`src/rtl/prod_accum.sv`:
```
// prod_accum: sums LEN consecutive 16-bit products into one saturating
// frame total and presents it on a valid/ready output port.
module prod_accum #(
  parameter int LEN   = 4,
  parameter int ACC_W = 17
) (
  input  logic             clk,
  input  logic             rst_n,
  input  logic             clr,
  input  logic             in_valid,
  output logic             in_ready,
  input  logic [15:0]      in_data,
  output logic             out_valid,
  input  logic             out_ready,
  output logic [ACC_W-1:0] out_sum,
  output logic             out_sat,
  output logic             busy
);

  localparam int CNT_W = $clog2(LEN + 1);
  localparam int AW1   = ACC_W + 1;
  localparam logic [ACC_W-1:0] MAX = '1;

  typedef enum logic [1:0] {IDLE, ACC, HOLD} state_t;

  state_t           state, nxt;
  logic [ACC_W-1:0] acc, sum_q, nacc;
  logic [CNT_W-1:0] cnt;
  logic             sat, sat_q, nsat;
  logic [ACC_W:0]   add_full;
  logic             accept, take, last;

  // in_ready and out_valid depend on state only, so neither out_ready nor
  // in_valid/in_data has a combinational path to any output.
  assign in_ready  = (state != HOLD);
  assign out_valid = (state == HOLD);
  assign busy      = (state != IDLE);
  assign out_sum   = sum_q;
  assign out_sat   = sat_q;
  assign accept    = in_valid && in_ready;
  assign take      = out_valid && out_ready;

  // Next accumulator value: first word of a frame loads, later words add
  // one bit wider and clamp to all-ones on carry-out (flag is sticky).
  always_comb begin
    add_full = {1'b0, acc} + AW1'(in_data);
    last     = (state == IDLE) ? (LEN == 1) : (cnt == CNT_W'(LEN - 1));
    if (state == IDLE) begin
      nacc = ACC_W'(in_data);
      nsat = 1'b0;
    end else begin
      nacc = add_full[ACC_W] ? MAX : add_full[ACC_W-1:0];
      nsat = sat | add_full[ACC_W];
    end
  end

  // State register.
  always_ff @(posedge clk or negedge rst_n) begin
    if (!rst_n) state <= IDLE;
    else        state <= nxt;
  end

  // Next-state logic; clr overrides every transition.
  always_comb begin
    nxt = state;
    case (state)
      IDLE, ACC: if (accept) nxt = last ? HOLD : ACC;
      HOLD:      if (out_ready) nxt = IDLE;
      default:   nxt = IDLE;
    endcase
    if (clr) nxt = IDLE;
  end

  // Datapath: accumulator, word count and the registered result, which is
  // loaded on the last accept and zeroed once the result is taken.
  always_ff @(posedge clk or negedge rst_n) begin
    if (!rst_n) begin
      acc   <= '0;
      cnt   <= '0;
      sat   <= 1'b0;
      sum_q <= '0;
      sat_q <= 1'b0;
    end else if (clr) begin
      acc   <= '0;
      cnt   <= '0;
      sat   <= 1'b0;
      sum_q <= '0;
      sat_q <= 1'b0;
    end else begin
      if (accept) begin
        acc <= nacc;
        sat <= nsat;
        cnt <= (state == IDLE) ? CNT_W'(1) : cnt + CNT_W'(1);
        if (last) begin
          sum_q <= nacc;
          sat_q <= nsat;
        end
      end
      if (take) begin
        sum_q <= '0;
        sat_q <= 1'b0;
      end
    end
  end

endmodule

```
`config.mk`:
```
export PLATFORM = ihp-sg13g2
export DESIGN_NAME = prod_accum
export DESIGN_NICKNAME = d
export VERILOG_FILES = /design/src/rtl/prod_accum.sv
export SDC_FILE = /design/constraint.sdc
export NUM_CORES = 1
export LEC_CHECK = 0
export BUFFER_PORTS_ARGS = -buffer_cell sg13g2_buf_4
export CORE_AREA = 24 24 147 150
export DETAILED_ROUTE_END_ITERATION = 10
export DIE_AREA = 0 0 171 174
export PLACE_DENSITY = 0.71
export SYNTH_ARGS = -nofsm -noshare
export SYNTH_HDL_FRONTEND = slang
export SYNTH_SLANG_ARGS = --single-unit
```
`constraint.sdc`:
```
create_clock -name clk -period 1.7 [get_ports clk]
set_input_delay 0.255 -clock clk [delete_from_list [all_inputs] [get_ports clk]]
set_output_delay 0.255 -clock clk [all_outputs]
set_load 0.02 [all_outputs]
```
==> impl_metrics.env, run 1 <==
export IMPL_crit_fanout=5
export IMPL_io_buffers=41
export IMPL_synth_warnings=1
export IMPL_layout_area_seq_sq_um=2019
export IMPL_drive_gt1_frac=0.1836
export IMPL_fin_cells=561
export IMPL_wire_per_inst_um=25.40
export IMPL_chipHeight_um=174
export IMPL_fmax_mhz=570.6
export IMPL_grt_max_degree=9
export IMPL_power_leakage_nw=513.1
export IMPL_multi_input_area_sq_um=3442
export IMPL_slew_headroom=0.8554
export IMPL_dpl_hpwl_um=10930
export IMPL_maxCapViolCount=0
export IMPL_whs_path_depth=3
export IMPL_syn_area_per_cell_sq_um=13.34
export IMPL_final_antenna_net_count=0
export IMPL_hold_violations=0
export IMPL_grt_pass1_vias=3486
export IMPL_worst_slew_pin_slew_ns=0.3626
export IMPL_path_class="reg2reg"
export IMPL_viasPerCell=6.378
export IMPL_dieArea_sq_um=29750
export IMPL_final_area_sq_um=7169
export IMPL_skew_ns=0.009627
export IMPL_ctsHoldBuffers=0
export IMPL_seq_area_frac_synth=0.3399
export IMPL_synthesis_area_sq_um=5910
export IMPL_fill_cells=933
export IMPL_initial_utilization=0.3976
export IMPL_ys_ff_latch=41
export IMPL_drtPass1Iterations=5
export IMPL_cts_sinks=41
export IMPL_drc=0
export IMPL_postSynthCellCount=443
export IMPL_rows=32
export IMPL_antenna_cells=0
export IMPL_synth_top_area_frac=0.3399
export IMPL_drv_fanout=0
export IMPL_root_buffer="buf_4"
export IMPL_synth_top_cell_by_area="dfrbpq_1"
export IMPL_grt_first_pass_wirelength_um=22220
export IMPL_failed_checks="setup timing"
export IMPL_setup_slack_ns=-0.05244
export IMPL_hold_class="in2reg"
export IMPL_gr_total_overflow=0
export IMPL_die_x_um=171
export IMPL_place_ws_ns=-0.1790
export IMPL_grt_use_total=0.06436
export IMPL_maxSlewViolCount=0
export IMPL_final_nets=577
export IMPL_crit_path_end_kind="flop"
export IMPL_fin_crit_ns=1.752
export IMPL_synth_cell_types=35
export IMPL_r2r_cells=13
export IMPL_gp_congestion=0.4819
export IMPL_core_sq_um=14860
export IMPL_period_share=1.031
export IMPL_antenna_found_initial=0
export IMPL_tap_cells=0
export IMPL_htree_levels=3
export IMPL_routed_wl_um=14250
export IMPL_worstPathRequired_ns=1.81
export IMPL_mappedNetlistNets=464
export IMPL_powerDensity_nw_per_um2=323.5
export IMPL_ir_drop_uv=5937
export IMPL_dr_total_vias=3578
export IMPL_cts_buffer_depth=2
export IMPL_dp_cells=529
export IMPL_rsz0062_at_grt="yes"
export IMPL_clock_latency_ns=0.23
export IMPL_clk_pin_slew_ns=0.05
export IMPL_area_growth_pct=21.31
export IMPL_worst_setup_path_start_kind="flop"
export IMPL_drt_initial_drc_count=234
export IMPL_numCtsBuffers=9
export IMPL_synth_ff_type="dfrbpq_1"
export IMPL_finalSetupViolCount=10
export IMPL_placed_area_sq_um=6737
export IMPL_num_io_pins=42
export IMPL_cts_tree="built"
export IMPL_cp_arrival_ns=1.86
export IMPL_outcome="finished, violations left"
export IMPL_synthTopCellsByArea="dfrbpq_1, o21ai_1, nand2_1, nor2_1, a21oi_1"
where the power goes:
group / internal (mW) / switching (mW)
clock: 0.207 / 0.247
sequential: 1.36 / 0.0295
combinational: 0.208 / 0.269
total: 1.77 / 0.546
synthesized netlist by cell type, types with 2 or more instances:
library cell / instances
o21ai_1: 63
a221oi_1: 12
buf_4: 8
or3_1: 3
buf_8: 4
nand3_1: 16
a21oi_1: 29
nor4_2: 3
nand2b_1: 9
a21o_1: 10
inv_1: 22
dfrbpq_1: 41
nor3_2: 2
mux2_1: 9
or2_1: 8
nand3b_1: 4
nand4_1: 7
nand2_1: 53
a21oi_2: 4
buf_1: 20
and3_1: 4
a22oi_1: 8
buf_2: 7
xor2_1: 4
xnor2_1: 12
nor2_1: 38
nor4_1: 4
and2_1: 14
nor3_1: 19
timing repair:
item | in CTS | in global routing
setup buffers | 10 | 10
pin swaps | 8 | 40
gates resized for setup | 4 | 28
setup endpoints to repair | 26 | 36
metrics by stage:
stage | power [mW] | TNS, ns | utilization | hold slack [ns]
finish | 2.319 | -0.2211 | 0.4823 | 0.2185
global route | 2.429 | -3.237 | 0.4823 | 0.1968
CTS | 2.306 | 0 | 0.4718 | 0.2032
detailed placement | 1.847 | -4.267 | 0.4532 | 0.2804
global placement | 1.835 | -2.222 | 0.4532 | 0.2753
floorplan | 1.690 | 0 | - | 0.2632
sequential cells by signal, indices dropped and copies added, names as in the netlist:
name,count
out_sat,1
out_sum,17
sat,1
acc,17
cnt,3
state,2
routing by layer:
layer	routed length, um	vias to the layer above	track usage
Metal2	7172	1640	0.1574
Metal1	-	1794	-
Metal3	6223	142	0.1035
Metal5	14	-	0
Metal4	839	2	0.001767
cells in the final DEF, fill, tap and decap left out, drive strengths merged:
| cell | n |
|---|---|
| a21oi | 33 |
| a221oi | 12 |
| or4 | 1 |
| nor2b | 1 |
| nand2 | 54 |
| a21o | 11 |
| dfrbpq | 41 |
| inv | 30 |
| nand3b | 4 |
| xnor2 | 12 |
| nand4 | 7 |
| nand3 | 16 |
| nor4 | 7 |
| xor2 | 4 |
| or2 | 8 |
| nor2 | 39 |
| mux2 | 9 |
| o21ai | 63 |
| a22oi | 8 |
| and3 | 4 |
| or3 | 3 |
| and2 | 14 |
| nor3 | 21 |
| nand2b | 9 |
| buf | 150 |
logic make-up after synthesis:
family | count (synthesis) | share of synthesized area
and+or+nand+nor | 188 | 0.2816
AOI/OAI and AO/OA | 127 | 0.2192
xor gates and xnor gates | 16 | 0.03930
muxes | 9 | 0.02763
DFF | 41 | 0.3399
buffers and inverters | 62 | 0.09242
final timing paths:
kind / start / endpoint / slack [ns]
min: in_valid / state[0]$_DFFE_PN0P_ / 0.22
max reg2reg: acc[0]$_DFFE_PN0P_ / acc[5]$_DFFE_PN0P_ / -0.05
min in group asynchronous: rst_n / state[0]$_DFFE_PN0P_ / 0.24
max in group asynchronous: rst_n / acc[5]$_DFFE_PN0P_ / 1.14
min reg2reg: out_sum[15]$_DFFE_PN0P_ / out_sum[15]$_DFFE_PN0P_ / 0.29
max: acc[0]$_DFFE_PN0P_ / acc[5]$_DFFE_PN0P_ / -0.05
final cells by class:
type                       instances  area share
clock buffer                       9     0.01822
clock inverter                     7    0.005315
inverter                          23     0.01772
multi-input combinational        340      0.4801
sequential                        41      0.2817
timing repair buffer             141      0.1969
worst max-delay path, stage by stage, from the launching register on:
cell and delay [ns]:
dfrbpq_2 0.20, a21oi_2 0.06, o21ai_1 0.09, a221oi_1 0.16
buf_2 0.12, nor4_2 0.05, buf_2 0.09, nor4_2 0.10
buf_2 0.14, a21o_2 0.16, buf_1 0.10, nand4_1 0.19
nand4_1 0.10, a21oi_1 0.07
No activity file was read; power rests on OpenSTA's default activity.
==> run 2, diff against run 1 <==
--- a/config.mk
+++ b/config.mk
@@ -10,6 +10,7 @@
 export DETAILED_ROUTE_END_ITERATION = 10
 export DIE_AREA = 0 0 171 174
 export PLACE_DENSITY = 0.71
+export SKIP_LAST_GASP = 1
 export SYNTH_ARGS = -nofsm -noshare
 export SYNTH_HDL_FRONTEND = slang
 export SYNTH_SLANG_ARGS = --single-unit
==> run 2 against run 1 <==
The run still ends with setup timing unresolved. Sequential power about the same. Clock skew decreased by 0.0012 ns. Clock-buffer cell count unchanged. Register-to-register slack about the same. Worst hold slack improved by 0.0012 ns. First-iteration DRC count decreased by 18%. Clock power about the same. Global-route usage unchanged. Critical endpoint unchanged. Largest cell class unchanged. Highest routed layer unchanged.
==> impl_metrics.env, run 2 (same netlist as run 1, synthesis figures left out) <==
export IMPL_min_from="in_valid"
export IMPL_final_nets=577
export IMPL_layout_area_seq_sq_um=2019
export IMPL_clock_latency_ns=0.23
export IMPL_final_antenna_net_count=0
export IMPL_antenna_found_initial=0
export IMPL_slew_headroom=0.8554
export IMPL_fill_cells=933
export IMPL_fmax_mhz=571.4
export IMPL_grt_use_total=0.06436
export IMPL_maxCapViolCount=0
export IMPL_final_cell_mix="buf_1, o21ai_1, nand2_1, buf_4"
export IMPL_root_buffer="buf_4"
export IMPL_dp_cells=529
export IMPL_drt_initial_drc_count=192
export IMPL_grt_first_pass_wirelength_um=22220
export IMPL_dr_total_vias=3571
export IMPL_outcome="finished, violations left"
export IMPL_chipHeight_um=174
export IMPL_crit_path_end_kind="flop"
export IMPL_drv_fanout=0
export IMPL_path_class="reg2reg"
export IMPL_fin_crit_ns=1.750
export IMPL_antenna_cells=0
export IMPL_crit_slowest_cell="dfrbpq_2"
export IMPL_postLayoutCoreUtil=0.4823
export IMPL_num_io_pins=42
export IMPL_core_sq_um=14860
export IMPL_drive_gt1_frac=0.1836
export IMPL_placed_area_sq_um=6737
export IMPL_viasPerCell=6.365
export IMPL_rr_startpoint="acc[0]$_DFFE_PN0P_"
export IMPL_dieArea_sq_um=29750
export IMPL_failed_checks="setup timing"
export IMPL_htree_levels=3
export IMPL_power_leakage_nw=513.1
export IMPL_area_growth_pct=21.31
export IMPL_crit_fanout=5
export IMPL_path_buf_inv=4
export IMPL_cts_sinks=41
export IMPL_tap_cells=0
export IMPL_hold_class="in2reg"
export IMPL_skew_ns=0.008473
export IMPL_drc=0
export IMPL_cp_arrival_ns=1.86
export IMPL_rows=32
export IMPL_setup_slack_ns=-0.05011
export IMPL_finalSetupViolCount=9
export IMPL_cts_buffer_depth=2
export IMPL_initial_utilization=0.3976
export IMPL_final_area_sq_um=7169
export IMPL_clk_pin_slew_ns=0.05
export IMPL_worst_setup_path_start_kind="flop"
export IMPL_cts_tree="built"
export IMPL_drtPass1Iterations=5
export IMPL_die_x_um=171
export IMPL_multi_input_area_sq_um=3442
export IMPL_rsz0062_at_grt="yes"
export IMPL_numCtsBuffers=9
export IMPL_fin_cells=561
export IMPL_worstPathRequired_ns=1.81
export IMPL_maxSlewViolCount=0
export IMPL_gr_total_overflow=0
export IMPL_powerDensity_nw_per_um2=323.1
export IMPL_ir_drop_uv=5912
export IMPL_dpl_hpwl_um=10930
export IMPL_gp_congestion=0.4819
export IMPL_grt_pass1_vias=3486
export IMPL_wire_per_inst_um=25.38
export IMPL_path_delay_family="compound AO/OA/AOI/OAI gates"
export IMPL_layout_commonest_cell="buf_1"
export IMPL_cp_startpoint="acc[0]$_DFFE_PN0P_"
export IMPL_hold_violations=0
export IMPL_slowest_delay_ns=0.20
export IMPL_routed_wl_um=14240
export IMPL_io_buffers=41
export IMPL_grt_max_degree=9
export IMPL_worst_slew_pin_slew_ns=0.3626
export IMPL_cpMostUsedCell="buf_2"
export IMPL_place_ws_ns=-0.1790
export IMPL_period_share=1.029
export IMPL_path_cells="a21oi_2, o21ai_1, a221oi_1, buf_2, nor4_2, buf_2, nor4_2, buf_2, a21o_2, buf_1, nand4_1, nand4_1, a21oi_1"
## run 2: power by group
part           internal, mW  switching [mW]
combinational         0.208           0.269
sequential             1.36          0.0297
clock                 0.207           0.244
total                  1.77           0.543
## run 2: cell type report
class,count,share of cell area
multi-input cells,340,0.4801
clock inverters,7,0.005315
flip-flops and latches,41,0.2817
clock buffers,9,0.01822
repair buffers,141,0.1969
inverters,23,0.01772
## run 2: path summary, 6_finish.rpt
kind | endpoint | slack [ns] | cells past startpoint
max | acc[5]$_DFFE_PN0P_ | -0.05 | 13
min | state[0]$_DFFE_PN0P_ | 0.22 | 3
max reg2reg | acc[5]$_DFFE_PN0P_ | -0.05 | 13
min reg2reg | out_sum[15]$_DFFE_PN0P_ | 0.29 | 2
max in group asynchronous | acc[5]$_DFFE_PN0P_ | 1.14 | 2
min in group asynchronous | state[0]$_DFFE_PN0P_ | 0.24 | 1
## run 2: worst reg2reg max path, stage delays in order (launching register included)
cell and delay (ns):
dfrbpq_2 0.20, a21oi_2 0.06, o21ai_1 0.09, a221oi_1 0.16, buf_2 0.12, nor4_2 0.05, buf_2 0.09, nor4_2 0.10
buf_2 0.14, a21o_2 0.16, buf_1 0.10, nand4_1 0.19, nand4_1 0.10, a21oi_1 0.07
## run 2: routing by layer
layer | vias to the layer above | global-route usage | share of wire | wire length, um
Metal1 | 1797 | - | - | -
Metal2 | 1618 | 0.1574 | 0.50 | 7093
Metal3 | 152 | 0.1035 | 0.44 | 6194
Metal4 | 4 | 0.001767 | 0.064 | 908
Metal5 | - | 0 | 0.0029 | 42
## run 2: repair_timing
item                                    in CTS  in global routing
gates resized for setup                      4                 28
pin swaps                                    8                 39
endpoints found under the setup margin      26                 36
gates cloned                                 0                  0
hold buffers                                 0                  0
setup buffers                               10                 10
## run 2: metrics by stage
stage                     power (mW)  TNS [ns]  hold WS, ns
after global routing           2.429    -3.244       0.1968
after global placement         1.835    -2.222       0.2753
after CTS                      2.306         0       0.2032
final                          2.316   -0.2047       0.2197
after detailed placement       1.847    -4.267       0.2804
after floorplan                1.690         0       0.2632
==> run 3, diff against run 2 <==
--- a/config.mk
+++ b/config.mk
@@ -6,10 +6,10 @@
 export NUM_CORES = 1
 export LEC_CHECK = 0
 export BUFFER_PORTS_ARGS = -buffer_cell sg13g2_buf_4
-export CORE_AREA = 24 24 147 150
+export CORE_AREA = 24 24 140 143
 export DETAILED_ROUTE_END_ITERATION = 10
-export DIE_AREA = 0 0 171 174
-export PLACE_DENSITY = 0.71
+export DIE_AREA = 0 0 164 167
+export PLACE_DENSITY = 0.77
 export SKIP_LAST_GASP = 1
 export SYNTH_ARGS = -nofsm -noshare
 export SYNTH_HDL_FRONTEND = slang
==> constraint.sdc (replaced) <==
create_clock -name clk -period 1.7 [get_ports clk]
set_input_delay 0.085 -clock clk [delete_from_list [all_inputs] [get_ports clk]]
set_output_delay 0.085 -clock clk [all_outputs]
set_load 0.02 [all_outputs]
==> run 3 against run 2 <==
The run still ends with setup timing unresolved. Die area is 8.0% lower. Global-route usage is 0.11 points higher. Final cell count is 4.6% lower. Critical endpoint is now out_sum[6]$_DFFE_PN0P_. Setup slack better by 0.0040 ns. Total power is 1.5% lower. Sequential power hardly changed.
==> impl_metrics.env, run 3 (same netlist as run 1, synthesis figures left out) <==
export IMPL_wire_per_inst_um=25.15
export IMPL_slowest_delay_ns=0.21
export IMPL_dieArea_sq_um=27390
export IMPL_cts_buffer_depth=2
export IMPL_path_delay_family="simple AND/OR/NAND/NOR gates"
export IMPL_whs_path_depth=3
export IMPL_grt_pass1_vias=3300
export IMPL_area_growth_pct=17.19
export IMPL_final_cell_mix="o21ai_1, buf_1, nand2_1, buf_4, dfrbpq_1"
export IMPL_postLayoutCoreUtil=0.5279
export IMPL_path_class="reg2reg"
export IMPL_dp_cells=503
export IMPL_multi_input_area_sq_um=3415
export IMPL_fin_crit_ns=1.746
export IMPL_die_x_um=164
export IMPL_htree_levels=3
export IMPL_grt_max_degree=9
export IMPL_path_cells="buf_2, nand2_1, nand3_1, a21oi_2, o21ai_1, buf_2, nor4_2, buf_1, a21o_2, buf_1, nand4_1, nand3_1, o21ai_1"
export IMPL_root_buffer="buf_4"
export IMPL_layout_commonest_cell="o21ai_1"
export IMPL_hold_violations=0
export IMPL_ctsHoldBuffers=0
export IMPL_crit_slowest_cell="dfrbpq_2"
export IMPL_skew_ns=0.009148
export IMPL_fill_cells=802
export IMPL_rsz0062_at_grt="yes"
export IMPL_core_sq_um=13120
export IMPL_worstPathRequired_ns=1.81
export IMPL_drv_fanout=0
export IMPL_grt_first_pass_wirelength_um=20940
export IMPL_crit_path_end_kind="flop"
export IMPL_grt_use_total=0.06547
export IMPL_slew_headroom=0.8620
export IMPL_worst_setup_path_start_kind="flop"
export IMPL_path_buf_inv=4
export IMPL_dr_total_vias=3495
export IMPL_power_leakage_nw=417.0
export IMPL_dr_wl_metal3_um=5986
export IMPL_outcome="finished, violations left"
export IMPL_cp_num_cells=13
export IMPL_wl_metal2_um=6620
export IMPL_fin_hold_ws_ns=0.05256
export IMPL_setup_slack_ns=-0.04608
export IMPL_failed_checks="setup timing"
export IMPL_clock_latency_ns=0.23
export IMPL_maxCapViolCount=0
export IMPL_r2r_cells=13
export IMPL_dpl_hpwl_um=10490
export IMPL_finalSetupViolCount=13
export IMPL_initial_utilization=0.4505
export IMPL_route_metal4_wl_um=850
export IMPL_worst_slew_pin_slew_ns=0.3459
export IMPL_drtPass1Iterations=4
export IMPL_fmax_mhz=572.7
export IMPL_cts_tree="built"
export IMPL_crit_fanout=7
export IMPL_drive_gt1_frac=0.1738
export IMPL_clk_pin_slew_ns=0.05
export IMPL_routed_wl_um=13460
export IMPL_gr_total_overflow=0
export IMPL_antenna_found_initial=0
export IMPL_drt_initial_drc_count=262
export IMPL_powerDensity_nw_per_um2=329.4
export IMPL_final_nets=551
export IMPL_drc=0
export IMPL_fin_cells=535
export IMPL_maxSlewViolCount=0
export IMPL_chipHeight_um=167
export IMPL_tap_cells=0
export IMPL_io_buffers=41
export IMPL_gp_congestion=0.4995
export IMPL_period_share=1.027
export IMPL_numCtsBuffers=9
export IMPL_rows=30
export IMPL_cts_sinks=41
export IMPL_layout_area_seq_sq_um=2012
export IMPL_antenna_cells=0
export IMPL_ir_drop_uv=3212
export IMPL_viasPerCell=6.533
export IMPL_place_ws_ns=-0.1182
export IMPL_hold_class="in2reg"
export IMPL_final_antenna_net_count=0
export IMPL_num_io_pins=42
export IMPL_cp_arrival_ns=1.86
## run 3: tightest hold or removal path: cells and delay by family
kind,cells,cell delay [ns]
buffers and inverters,1,0.07
AND/OR/NAND/NOR,2,0.10
## run 3: per-stage QoR
step	setup TNS [ns]	area [sq um]	total power [mW]
6_report	-0.2810	6926	2.282
5_1_grt	-3.299	6926	2.380
4_1_cts	0	6777	2.279
3_5_place_dp	-0.8354	6523	1.827
3_3_place_gp	-0.08881	6523	1.815
2_1_floorplan	0	5910	1.690
## run 3: final timing paths
| kind | startpoint | to | slack [ns] |
|---|---|---|---|
| min reg2reg | sat$_DFFE_PN0P_ | sat$_DFFE_PN0P_ | 0.29 |
| max in group asynchronous | rst_n | acc[11]$_DFFE_PN0P_ | 1.27 |
| max | acc[8]$_DFFE_PN0P_ | out_sum[6]$_DFFE_PN0P_ | -0.05 |
| max reg2reg | acc[8]$_DFFE_PN0P_ | out_sum[6]$_DFFE_PN0P_ | -0.05 |
| min in group asynchronous | rst_n | cnt[2]$_DFFE_PN0P_ | 0.07 |
| min | in_valid | state[0]$_DFFE_PN0P_ | 0.05 |
## run 3: what timing repair did
item / 4_1_cts / 5_1_grt
hold endpoints to repair: 0 / 0
gates resized for setup: 7 / 14
endpoints found under the setup margin: 28 / 34
pin swaps: 8 / 26
setup buffers: 6 / 11
## run 3: final cells by class
cell class | instances | area share
Sequential cell | 41 | 0.2905
Timing Repair Buffer | 115 | 0.1737
Multi-Input combinational cell | 340 | 0.4931
Inverter | 23 | 0.01834
Clock inverter | 7 | 0.005502
Clock buffer | 9 | 0.01886
## run 3: power breakdown
part           total (mW)  internal (mW)  switching, mW
Sequential           1.39           1.36         0.0290
Combinational       0.453          0.192          0.261
Clock               0.443          0.207          0.236
## run 3: layer usage
layer / share of wire / up-vias / global-route usage
Metal1: - / 1738 / -
Metal2: 0.49 / 1591 / 0.1588
Metal3: 0.44 / 166 / 0.1063
Metal4: 0.063 / 0 / 0.001935
Metal5: 0 / - / 0
